<file path="config.mk">
export PLATFORM = ihp-sg13g2
export DESIGN_NAME = usb_personality_router
export DESIGN_NICKNAME = d
export VERILOG_FILES = /design/src/rtl/usb_personality_router.sv
export SDC_FILE = /design/constraint.sdc
export NUM_CORES = 1
export LEC_CHECK = 0
export BUFFER_PORTS_ARGS = -buffer_cell sg13g2_buf_2
export CAP_MARGIN = 10
export CORE_ASPECT_RATIO = 1.2
export CORE_MARGIN = 20
export CORE_UTILIZATION = 48
export DETAILED_ROUTE_END_ITERATION = 12
export PLACE_DENSITY = 0.83
export SLEW_MARGIN = 20
export SYNTH_ARGS = -nofsm -noshare
export SYNTH_HDL_FRONTEND = slang
export SYNTH_SLANG_ARGS = --single-unit
</file>
<file path="constraint.sdc">
create_clock -name clk -period 1.5 [get_ports clk]
set_input_delay 0.3 -clock clk [delete_from_list [all_inputs] [get_ports clk]]
set_output_delay 0.3 -clock clk [all_outputs]
set_load 0.05 [all_outputs]
</file>
<file path="src/rtl/usb_personality_router.sv">
// Routes one USB beat stream to one of NUM_PERS protocol handlers and switches
// between them safely: drain the open packet, flush the output beat, reset both handlers.
module usb_personality_router #(
   parameter int NUM_PERS      = 5,
   parameter int DATA_W        = 32,
   parameter int DEFAULT_PERS  = 4,
   parameter int DRAIN_TIMEOUT = 1024,
   parameter int RESET_CYCLES  = 4
) (
   input  logic                     clk,
   input  logic                     rst_n,
   input  logic [2:0]               pers_sel,
   input  logic                     pers_switch,
   output logic                     switch_done,
   output logic                     switch_err,
   output logic                     switch_timeout,
   output logic                     switch_busy,
   output logic [2:0]               active_pers,
   output logic [2:0]               router_state,
   input  logic [DATA_W-1:0]        usb_rx_data,
   input  logic                     usb_rx_valid,
   output logic                     usb_rx_ready,
   output logic [DATA_W-1:0]        usb_tx_data,
   output logic                     usb_tx_last,
   output logic                     usb_tx_valid,
   input  logic                     usb_tx_ready,
   output logic [DATA_W-1:0]        pers_rx_data,
   output logic [NUM_PERS-1:0]      pers_rx_valid,
   input  logic [NUM_PERS-1:0]      pers_rx_ready,
   input  logic [NUM_PERS*DATA_W-1:0] pers_tx_data,
   input  logic [NUM_PERS-1:0]      pers_tx_last,
   input  logic [NUM_PERS-1:0]      pers_tx_valid,
   output logic [NUM_PERS-1:0]      pers_tx_ready,
   output logic [NUM_PERS-1:0]      pers_reset
);

   typedef enum logic [2:0] {
      IDLE   = 3'd0,
      ACTIVE = 3'd1,
      DRAIN  = 3'd2,
      FLUSH  = 3'd3,
      PRESET = 3'd4,
      SWITCH = 3'd5
   } state_t;

   localparam logic [2:0]  DEF_PERS  = 3'(DEFAULT_PERS);
   localparam logic [15:0] TMO_LOAD  = 16'(DRAIN_TIMEOUT);
   localparam logic [7:0]  RST_LOAD  = 8'(RESET_CYCLES - 1);

   state_t              state;
   logic [2:0]          pending;
   logic                in_packet;
   logic [15:0]         timer;
   logic [7:0]          rst_cnt;

   logic                tx_open;
   logic                timer_expire;
   logic                tx_load;
   logic                sel_tx_valid;
   logic                sel_tx_last;
   logic [DATA_W-1:0]   sel_tx_data;
   logic                sel_rx_ready;
   logic [NUM_PERS-1:0] act_onehot;
   logic [NUM_PERS-1:0] pend_onehot;

   always_comb begin
      sel_tx_valid = 1'b0;
      sel_tx_last  = 1'b0;
      sel_tx_data  = '0;
      sel_rx_ready = 1'b0;
      act_onehot   = '0;
      pend_onehot  = '0;
      for (int i = 0; i < NUM_PERS; i++) begin
         if (active_pers == 3'(i)) begin
            act_onehot[i] = 1'b1;
            sel_tx_valid  = pers_tx_valid[i];
            sel_tx_last   = pers_tx_last[i];
            sel_tx_data   = pers_tx_data[i*DATA_W +: DATA_W];
            sel_rx_ready  = pers_rx_ready[i];
         end
         if (pending == 3'(i)) begin
            pend_onehot[i] = 1'b1;
         end
      end
   end

   // The beat offered on the expiry cycle is refused, since the output register is dropped then.
   assign timer_expire  = (timer <= 16'd1);
   assign tx_open       = (state == ACTIVE) | ((state == DRAIN) & in_packet & ~timer_expire);
   assign tx_load       = sel_tx_valid & tx_open & (~usb_tx_valid | usb_tx_ready);
   assign pers_tx_ready = act_onehot & {NUM_PERS{(~usb_tx_valid | usb_tx_ready) & tx_open}};

   assign pers_rx_data  = usb_rx_data;
   assign pers_rx_valid = act_onehot & {NUM_PERS{usb_rx_valid & (state == ACTIVE)}};
   assign usb_rx_ready  = sel_rx_ready & (state == ACTIVE);

   assign switch_busy   = (state != ACTIVE);
   assign router_state  = state;

   always_ff @(posedge clk or negedge rst_n) begin
      if (!rst_n) begin
         state          <= IDLE;
         active_pers    <= DEF_PERS;
         pending        <= DEF_PERS;
         usb_tx_valid   <= 1'b0;
         usb_tx_last    <= 1'b0;
         usb_tx_data    <= '0;
         in_packet      <= 1'b0;
         timer          <= '0;
         rst_cnt        <= '0;
         switch_done    <= 1'b0;
         switch_err     <= 1'b0;
         switch_timeout <= 1'b0;
         pers_reset     <= '0;
      end else begin
         switch_done <= 1'b0;
         switch_err  <= 1'b0;

         if (tx_load) begin
            usb_tx_data  <= sel_tx_data;
            usb_tx_last  <= sel_tx_last;
            usb_tx_valid <= 1'b1;
            in_packet    <= ~sel_tx_last;
         end else if (usb_tx_ready) begin
            usb_tx_valid <= 1'b0;
         end

         // Later assignments in this case deliberately override the datapath updates above.
         case (state)
            IDLE: begin
               state <= ACTIVE;
            end
            ACTIVE: begin
               if (pers_switch) begin
                  if (int'(pers_sel) >= NUM_PERS) begin
                     switch_err <= 1'b1;
                  end else if (pers_sel == active_pers) begin
                     switch_done <= 1'b1;
                  end else begin
                     pending        <= pers_sel;
                     switch_timeout <= 1'b0;
                     timer          <= TMO_LOAD;
                     state          <= DRAIN;
                  end
               end
            end
            DRAIN: begin
               if (timer != 16'd0) timer <= timer - 16'd1;
               if (timer_expire) begin
                  usb_tx_valid   <= 1'b0;
                  in_packet      <= 1'b0;
                  switch_timeout <= 1'b1;
                  pers_reset     <= act_onehot | pend_onehot;
                  rst_cnt        <= RST_LOAD;
                  state          <= PRESET;
               end else if (!in_packet || (tx_load && sel_tx_last)) begin
                  state <= FLUSH;
               end
            end
            FLUSH: begin
               if (timer != 16'd0) timer <= timer - 16'd1;
               if (!usb_tx_valid) begin
                  pers_reset <= act_onehot | pend_onehot;
                  rst_cnt    <= RST_LOAD;
                  state      <= PRESET;
               end else if (timer_expire) begin
                  usb_tx_valid   <= 1'b0;
                  in_packet      <= 1'b0;
                  switch_timeout <= 1'b1;
                  pers_reset     <= act_onehot | pend_onehot;
                  rst_cnt        <= RST_LOAD;
                  state          <= PRESET;
               end
            end
            PRESET: begin
               if (rst_cnt == 8'd0) begin
                  pers_reset <= '0;
                  state      <= SWITCH;
               end else begin
                  rst_cnt <= rst_cnt - 8'd1;
               end
            end
            SWITCH: begin
               active_pers <= pending;
               switch_done <= 1'b1;
               state       <= ACTIVE;
            end
            default: begin
               state <= IDLE;
            end
         endcase
      end
   end

endmodule

</file>
==> out/results.ini, run 1 <==
[cts]
path_clk_slew_ns=0.03
cts-root-buf=buf_8
cts_tree=done
clk_latency_ns=0.29
h-tree-depth=4
ctsLongestPathBuffers=2
cts_buffers=17
cts_num_sinks=76
holdBufCountCts=0

[worst_setup_path]
end_kind=output port
crit_chain=nor3_1, and4_2, a21o_1, a21o_2, nor3_2, buf_8
crit_path_max_fanout=5
crit_buf_inv=1
path_delay_family=simple AND/OR/NAND/NOR gates
start_kind=register
cp.arrival_ns=1.34
slowest_stage=dfrbpq_1
cp.required_ns=1.20
max_stage_delay_ns=0.22
critPathKind=register to output port

[timing]
final-hold-violation-count=0
finalSetupTns_ns=-0.726
fin_crit_ns=1.64
tightest_slew_ns=0.269
drv_fanout=1
drv_slew=0
clock_skew_ns=0.00356
fin_crit_sh_pct=109
fmax_mhz=610
setup_viol=9
relSlewSlack_pct=89.3
rsz0062_at_grt=true
setup_slack_ns=-0.140

[power_and_ir_drop]
p_sw_uw=4390
p_leak_uw=0.479
switching_share_pct=35.5
p_comb_share_pct=46.0
power.total_uw=12400
power_density_nw_per_um2=984
p_clk_share_pct=19.0
seq_power_share_pct=35.0
irDropWorstVdd_mv=13.0
cellInternalPower_uw=7990

[routing]
avgViaCountPerCell=6.27
drt_iter0_markers=350
wire_per_inst_um=31.7
wl_metal2_um=13800
routed_wl_um=27400
metal3WireLength_um=12100
drc=0
ant_nets=0
drtPass1Iterations=4
num_vias=5419
dr_wl_metal4_um=1500

[worst_hold_path]
hold_class=input port to register

[cells_and_area]
multi_input_area_um2=4620
nets=1067
n_antenna_cell=0
fillers=878
areaGrowthSynthToFinish_pct=37.5
final-seq-area_um2=3740
drive_gt1_share_pct=37.7
utilization_pct=67.9
fin_area_um2=12600

[global_routing]
grt_usage_pct=11.3
grt_pass1_wl_um=39800
grt_remaining_overflow=0
antenna_found_initial=0
first_global_vias=5351
grt_max_degree=17

[synth]
synth_warnings=1
yosysSeqAreaShare_pct=40.7
avgSynthCellArea_um2=16.5
syn_nets=770
synth-main-ff-cell=dfrbpq_1
synth_area_um2=9150
synth-seq-cells=76
synthCells=555
ys_types=36

[place]
place_ws_ns=0.00685
routabilityCongestion=0.662
io_buffers=242
place_area_um2=11300
dp_hpwl_um=22500

[job]
cap_viol_max_count=0

[die]
io_pins=307
dieArea_um2=31700
core_um2=18500
die_w_um=166
initial_core_util_pct=49.3
tap_cells=0
num_rows=39
die_h_um=191

[status]
failed_checks=max-fanout violations, negative setup slack
status=finished, violations left

## metal layers
layer / part of all wire, % / global-route usage, % / vias up
Metal1: - / - / 2633
Metal4: 5.5 / 0.433 / 0
Metal3: 44 / 17.4 / 249
Metal2: 51 / 28.8 / 2537
Metal5: 0 / 0 / -
## registers in the layout, summed over array words and instances (netlist names), 3 cells and up
name          count
timer            16
active_pers       3
pers_reset        5
usb_tx_data      32
rst_cnt           8
router_state      3
pending           3
## logic make-up after synthesis
family                    count (synthesis)  share of synthesized area [%]
and+or+nand+nor                         187                           17.6
AOI/OAI and AO/OA                       145                           15.8
buffers and inverters                    86                           10.1
DFF                                      76                           40.7
muxes                                    58                           15.4
xor gates and xnor gates                  3                          0.476
## final timing paths
check | end | cells past startpoint | start | slack [ns]
max | pers_tx_ready[2] | 6 | timer[8] | -0.14
min | switch_err | 3 | pers_switch | 0.17
max reg2reg | in_packet | 10 | timer[8] | -0.03
min reg2reg | rst_cnt[7] | 1 | rst_cnt[7] | 0.28
max in group asynchronous | active_pers[1] | 3 | rst_n | 0.79
min in group asynchronous | usb_tx_data[15] | 1 | rst_n | 0.25
## power groups by stage
| stage | Sequential [uW] | Clock [uW] | Combinational, uW |
|---|---|---|---|
| after detailed placement | 4340 | 0 | 5290 |
| after global placement | 4310 | 0 | 5140 |
| final | 4340 | 2350 | 5690 |
| after floorplan | 5170 | 0 | 3290 |
| after CTS | 4330 | 2380 | 5480 |
| after global routing | 4410 | 2470 | 6080 |
## through the flow
stage               hold WS (ns)  std cells
finish                     0.174        864
global route               0.153        864
CTS                        0.161        851
detailed placement         0.274        807
global placement           0.271        807
floorplan                  0.259        555
## cell type report
class | count | area share (%)
Clock inverter | 4 | 0.173
Sequential cell | 76 | 29.7
Clock buffer | 27 | 6.53
Inverter | 12 | 0.620
Multi-Input combinational cell | 393 | 36.7
Timing Repair Buffer | 352 | 26.2
## timing repair
action,in CTS,in global routing
setup buffers,13,17
setup endpoints to repair,11,27
pin swaps,10,12
gates resized for setup,24,26
## worst min-delay path, cell delays in order
cell    delay (ns)
buf_2         0.06
inv_1         0.03
nor3_1        0.04
## layout by cell type (no fill, tap or decap), types with 9 or more instances in the layout
cell type  Yosys  routed
nand2_1       35      33
buf_16         2      16
o21ai_1       34      34
inv_1         11      15
nand2b_1      11      11
mux2_1        40      40
nor2_2         2      10
dfrbpq_1      76      68
and2_1        10       9
a21oi_1       56      55
nand3_1       10      10
buf_1         46      94
a22oi_1       42      42
a21o_1        11      10
buf_2          8     245
nor3_1        16      10
mux4_1        18      18
nor2_1        72      64
buf_8         10      16
## cells in the mapped netlist, types with 4 or more instances
cell type   n  share of area, %
a21o_1     11               1.5
mux2_1     40               7.9
nor2b_1     8              0.79
inv_1      11              0.65
mux4_1     18               7.5
nand3b_1    4              0.56
and2_1     10              0.99
nand2_1    35               2.8
nor3_1     16               1.6
dfrbpq_1   76                41
o21ai_1    34               3.4
nor2_1     72               5.7
buf_2       8              0.79
a21oi_1    56               5.6
buf_8      10               2.6
buf_1      46               3.6
buf_4       8               1.3
a22oi_1    42               5.0
nand3_1    10              0.99
nand2b_1   11               1.1
Note: power is estimated with default switching activity, not from simulation.
==> run 2: changes to the inputs <==
- SETUP_SLACK_MARGIN: not set -> 0.15
- clock period: 1.5 -> 1.7 ns (I/O delays scaled with it)
==> run 2 against run 1 <==
- the flow finishes with violations (max-fanout violations)
- sequential power is 11% lower
- core utilization is 0.23 points lower
- cell count is 0.93% lower
- critical path depth stayed put
- flip-flop and latch count stayed put
- global-route usage hardly changed
- clock-buffer cell count is 1 higher
- setup slack better by 0.17 ns
- critical path type unchanged
- largest power group unchanged
==> out/results.ini, run 2 (synthesis results as in run 1) <==
[status]
status=finished, violations left
failed_checks=max-fanout violations

[die]
io_pins=307  ; unchanged
die_h_um=191  ; unchanged
core_um2=18500  ; unchanged
dieArea_um2=31700  ; unchanged
tap_cells=0  ; unchanged
num_rows=39  ; unchanged
die_w_um=166  ; unchanged
initial_core_util_pct=49.3  ; unchanged

[cells_and_area]
layout_common_cells=249 x buf_2, 81 x buf_1, 66 x nor2_1
largest_register=usb_tx_data
fillers=903  ; +2.8%
final_common_cell=buf_2
utilization_pct=67.6  ; -0.23 points
areaGrowthSynthToFinish_pct=37.0
top_regs=usb_tx_data: 32 flops, timer: 16 flops, rst_cnt: 8 flops
n_antenna_cell=0  ; unchanged
drive_gt1_share_pct=38.9  ; +1.2 points
largest_reg_flops=32  ; unchanged
nets=1058  ; -0.84%

[worst_setup_path]
crit_path_max_fanout=5  ; unchanged
cp.arrival_ns=1.33  ; about the same
max_stage_delay_ns=0.20  ; -0.02 ns
ff2ff_setup_slack_ns=0.24  ; +0.27 ns
reg2reg_depth=7  ; -3
critPathKind=register to output port
crit_buf_inv=1  ; unchanged
end_kind=output port
slowest_stage=dfrbpq_2
cp.required_ns=1.36  ; +0.16 ns
critical_path.startpoint=router_state[1]
crit_chain=nor2b_2, nand3b_1, a21o_1, a21o_2, nor3_2, buf_8
reg2reg_to=timer[6]
r2r_start=timer[6]
path_delay_family=simple AND/OR/NAND/NOR gates
start_kind=register

[timing]
relSlewSlack_pct=85.9  ; -3.4 points
clock_skew_ns=0.0174  ; +0.0138 ns
fin_crit_sh_pct=98.4
fmax_mhz=598
drv_slew=0  ; unchanged
fin_crit_ns=1.67
rsz0062_at_grt=true
tightest_slew_ns=0.354  ; +0.0853 ns
final-hold-violation-count=0  ; unchanged
setup_viol=0  ; -9
drv_fanout=1  ; unchanged

[routing]
drtPass1Iterations=4  ; unchanged
wire_per_inst_um=32.2  ; +1.6%
drt_iter0_markers=421  ; +20%
drc=0  ; unchanged
avgViaCountPerCell=6.35  ; +1.2%
routed_wl_um=27600  ; +0.62%
ant_nets=0  ; unchanged
num_vias=5432  ; +0.24%

[power_and_ir_drop]
p_comb_share_pct=45.7  ; -0.3 points
cellInternalPower_uw=7070  ; -12%
p_clk_share_pct=19.2  ; +0.2 points
irDropWorstVdd_mv=27.8  ; +110%
p_leak_uw=0.480  ; +0.18%
power_density_nw_per_um2=873  ; -11%
switching_share_pct=35.4  ; about the same
power.total_uw=10900  ; -12%
p_sw_uw=3880  ; -12%
seq_power_share_pct=35.1  ; about the same

[place]
io_buffers=242  ; unchanged
routabilityCongestion=0.659  ; -0.38%
dp_hpwl_um=22500  ; about the same

[cts]
cts_buffers=17  ; unchanged
clk_latency_ns=0.30  ; about the same
h-tree-depth=4  ; unchanged
cts_tree=done
ctsLongestPathBuffers=2  ; unchanged
cts-root-buf=buf_8
holdBufCountCts=0  ; unchanged
path_clk_slew_ns=0.03  ; about the same
cts_num_sinks=76  ; unchanged

[global_routing]
first_global_vias=5276  ; -1.4%
grt_max_degree=17  ; unchanged
antenna_found_initial=0  ; unchanged
grt_usage_pct=11.3  ; +0.040 points
grt_pass1_wl_um=39700  ; -0.31%
grt_remaining_overflow=0  ; unchanged

[worst_hold_path]
hold_end=switch_err
hold_path_depth=3  ; unchanged
hold_class=input port to register
hp-start=pers_switch

[job]
cap_viol_max_count=0  ; unchanged

==> run 2: changes by cell type in the layout (fill, tap and decap cells not counted), sizes merged <==
cell and delta:
buf -8
==> run 2: metal layers <==
| metal | up-vias | global-route usage (%) | wire (um) |
|---|---|---|---|
| Metal5 | - | 0 | 6 |
| Metal4 | 3 | 0.794 | 1880 |
| Metal3 | 304 | 17.5 | 12000 |
| Metal2 | 2508 | 28.4 | 13700 |
| Metal1 | 2617 | - | - |
==> run 2: how the worst max path moves through the flow <==
stage                             to  slack [ns]  cells past startpoint
global placement      usb_tx_data[9]        0.17                      7
finish              pers_tx_ready[0]        0.03                      6
floorplan           pers_tx_ready[2]        0.12                      8
detailed placement    usb_tx_data[9]        0.13                      7
CTS                 pers_tx_ready[2]        0.05                      6
global route        pers_tx_ready[0]       -0.04                      6
==> run 2: power by group through the flow <==
| stage | Clock [uW] | Sequential, uW | Combinational, uW |
|---|---|---|---|
| after floorplan | 0 | 4560 | 2900 |
| after global placement | 0 | 3830 | 4420 |
| after detailed placement | 0 | 3870 | 4540 |
| after CTS | 2120 | 3840 | 4790 |
| after global routing | 2200 | 3910 | 5330 |
| final | 2100 | 3850 | 5000 |
==> run 2: what timing repair did <==
item	CTS	global route
setup buffers	20	11
setup endpoints to repair	16	44
pin swaps	10	13
resized for setup	40	25
==> run 2: area by class of cell <==
type	instances	area (um^2)	area share, %
clock buffers	28	829	6.61
multi-input cells	393	4600	36.7
flip-flops and latches	76	3750	29.9
clock inverters	4	21.8	0.174
repair buffers	343	3260	26.0
inverters	12	78.0	0.622
==> run 2: stage by stage <==
step / setup slack, ns / std cells / setup TNS [ns] / cell area (um^2) / hold slack, ns
after floorplan: 0.123 / 555 / 0 / 9270 / 0.259
after global placement: 0.173 / 793 / 0 / 11100 / 0.269
after detailed placement: 0.126 / 793 / 0 / 11100 / 0.284
after CTS: 0.0497 / 845 / 0 / 12300 / 0.187
after global routing: -0.0377 / 856 / -0.0760 / 12500 / 0.177
final: 0.0268 / 856 / 0 / 12500 / 0.197
==> run 2: worst reg2reg max path: stages, from the launching register on <==
cell and delay, ns:
dfrbpq_2 0.19, buf_1 0.11, nor4_1 0.22, nand3_1 0.21
o21ai_1 0.21, and2_2 0.21, a21o_1 0.09, a21o_1 0.11
==> run 3: changes to the inputs <==
- clock period: 1.7 -> 1.6 ns (I/O delays scaled with it)
==> run 3 against run 2 <==
- the run ends with max-fanout violations, negative setup slack unresolved
- cell count up 1.5%
- design area grew 6.5%
- register-to-register slack got worse by 0.15 ns
- via count rose by 1.6%
- non-clock buffer count is 13 higher
- wire length grew 3.3%
- clock skew fell by 0.0078 ns
- global-route usage increased by 0.13 points
- sequential power grew 7.3%
- critical path depth is 1 higher
- critical path type unchanged
- die area unchanged
- clock power grew 6%
==> out/results.ini, run 3 (synthesis results as in run 1) <==
[die]
num_rows=39  ; unchanged
dieArea_um2=31700  ; unchanged
die_h_um=191  ; unchanged
initial_core_util_pct=49.3  ; unchanged
io_pins=307  ; unchanged
tap_cells=0  ; unchanged
die_w_um=166  ; unchanged
core_um2=18500  ; unchanged

[worst_setup_path]
end_kind=output port
crit_chain=nor2b_2, nor2b_2, buf_2, nand2_2, buf_8, nor3_2, buf_8
cp.arrival_ns=1.35  ; +0.02 ns
ff2ff_setup_slack_ns=0.09  ; -0.15 ns
critPathKind=register to output port
cp.required_ns=1.28  ; -0.08 ns
start_kind=register
crit_buf_inv=3  ; +2
path_delay_family=simple AND/OR/NAND/NOR gates
max_stage_delay_ns=0.20  ; about the same
reg2reg_to=usb_tx_data[3]
r2r_start=timer[10]
slowest_stage=nor2b_2
crit_path_max_fanout=4  ; -1
reg2reg_depth=11  ; +4

[cells_and_area]
final_common_cell=buf_2
fin_area_um2=13400  ; +6.5%
drive_gt1_share_pct=44.3  ; +5.4 points
nets=1071  ; +1.2%
utilization_pct=72.0  ; +4.4 points
n_antenna_cell=0  ; unchanged
largest_reg_flops=32  ; unchanged
largest_register=usb_tx_data
areaGrowthSynthToFinish_pct=46.0
top_regs=usb_tx_data: 32 flops, timer: 16 flops, rst_cnt: 8 flops
layout_common_cells=247 x buf_2, 83 x buf_1, 67 x dfrbpq_1

[timing]
setup_viol=10  ; +10
drv_slew=0  ; unchanged
final-hold-violation-count=0  ; unchanged
clock_skew_ns=0.00959  ; -0.00778 ns
fin_crit_ns=1.67
fmax_mhz=600
rsz0062_at_grt=true
tightest_slew_ns=0.292  ; -0.0617 ns
setup_slack_ns=-0.0661  ; -0.0929 ns
relSlewSlack_pct=88.3  ; +2.5 points
drv_fanout=1  ; unchanged
finalSetupTns_ns=-0.407  ; -0.407 ns
fin_crit_sh_pct=104

[routing]
routed_wl_um=28500  ; +3.3%
avgViaCountPerCell=6.35  ; about the same
drt_iter0_markers=399  ; -5.2%
dr_wl_metal4_um=1910  ; +1.9%
drc=0  ; unchanged
wl_metal2_um=14300  ; +4.5%
drtPass1Iterations=5  ; +1
num_vias=5518  ; +1.6%
wire_per_inst_um=32.8  ; +1.8%
metal3WireLength_um=12200  ; +2.1%
ant_nets=0  ; unchanged
highest_layer=Metal5

[global_routing]
grt_max_degree=17  ; unchanged
first_global_vias=5387  ; +2.1%
grt_remaining_overflow=0  ; unchanged
antenna_found_initial=0  ; unchanged
grt_pass1_wl_um=40400  ; +1.9%
grt_usage_pct=11.4  ; +0.13 points

[worst_hold_path]
hold_end=switch_err
hold_class=input port to register
hold_path_depth=3  ; unchanged
hp-start=pers_switch

[cts]
ctsLongestPathBuffers=2  ; unchanged
path_clk_slew_ns=0.03  ; about the same
cts_tree=done
cts-root-buf=buf_8
clk_latency_ns=0.30  ; about the same
h-tree-depth=4  ; unchanged
cts_buffers=17  ; unchanged
holdBufCountCts=0  ; unchanged
cts_num_sinks=76  ; unchanged

[place]
dp_hpwl_um=22400  ; -0.58%
routabilityCongestion=0.664  ; +0.70%
io_buffers=242  ; unchanged
place_area_um2=11200  ; +0.65%
place_ws_ns=-0.0134  ; -0.139 ns

[power_and_ir_drop]
seq_power_share_pct=32.9  ; -2.2 points
p_sw_uw=4420  ; +14%
p_clk_share_pct=17.7  ; -1.5 points
p_comb_share_pct=49.4  ; +3.7 points
power_density_nw_per_um2=939  ; +7.5%
switching_share_pct=35.2  ; -0.20 points
p_leak_uw=0.466  ; -3.0%
power.total_uw=12500  ; +15%
irDropWorstVdd_mv=51.3  ; +84%
cellInternalPower_uw=8120  ; +15%

[status]
failed_checks=max-fanout violations, negative setup slack
status=finished, violations left

[job]
cap_viol_max_count=0  ; unchanged

## run 3: changes by cell type in the layout (fill, tap and decap cells not counted), moves of 5 or more
cell      delta
a21oi_1     -20
buf_4        -6
dfrbpq_2     -5
buf_16      +12
a21oi_2     +20
nor2_1      -25
dfrbpq_1     +5
buf_8        +7
nor2_2      +25
## run 3: repair_timing
item                                    in CTS  in global routing
setup buffers                               21                 17
gates resized for setup                     43                103
endpoints found under the setup margin      44                 71
pin swaps                                   12                 17
endpoints found under the hold margin        0                  0
## run 3: power groups by stage
stage               sequential, uW  combinational, uW  clock [uW]
floorplan                     4850               3120           0
global placement              4090               4730           0
detailed placement            4110               4880           0
CTS                           4100               5200        2240
global route                  4190               6540        2310
finish                        4130               6190        2220
## run 3: worst max-delay path by stage
| stage | from | end | slack, ns | cells past startpoint |
|---|---|---|---|---|
| after floorplan | router_state[0] | pers_tx_ready[2] | 0.04 | 8 |
| after global placement | timer[12] | pers_tx_ready[2] | 0.12 | 6 |
| after detailed placement | timer[12] | usb_tx_data[3] | -0.01 | 10 |
| after CTS | timer[10] | pers_tx_ready[0] | -0.03 | 6 |
| after global routing | router_state[1] | pers_tx_ready[0] | -0.12 | 6 |
| final | router_state[0] | pers_rx_valid[2] | -0.07 | 7 |
## run 3: worst reg2reg max path, stage by stage (launching register included)
cell      delay, ns
dfrbpq_2       0.19
nor4_2         0.17
and4_2         0.22
a21o_1         0.13
buf_1          0.08
a221oi_1       0.08
buf_2          0.14
buf_8          0.11
buf_16         0.08
buf_16         0.07
buf_8          0.07
a21oi_2        0.05
## run 3: per-layer routing
| metal | vias up | global-route usage, % |
|---|---|---|
| Metal1 | 2647 | - |
| Metal2 | 2551 | 29.1 |
| Metal3 | 318 | 17.7 |
| Metal4 | 2 | 0.548 |
| Metal5 | - | 0 |
## run 3: layout make-up
cell class	instances	area, um^2
Sequential cell	76	3740
Clock buffer	28	829
Multi-Input combinational cell	393	4800
Inverter	12	78.0
Fill cell	775	5190
Timing Repair Buffer	356	3880
Clock inverter	4	21.8
## run 3: through the flow
stage          std cells  hold WS, ns
2_1_floorplan        555        0.259
3_3_place_gp         798        0.271
3_5_place_dp         799        0.279
4_1_cts              852        0.169
5_1_grt              869        0.173
6_report             869        0.186
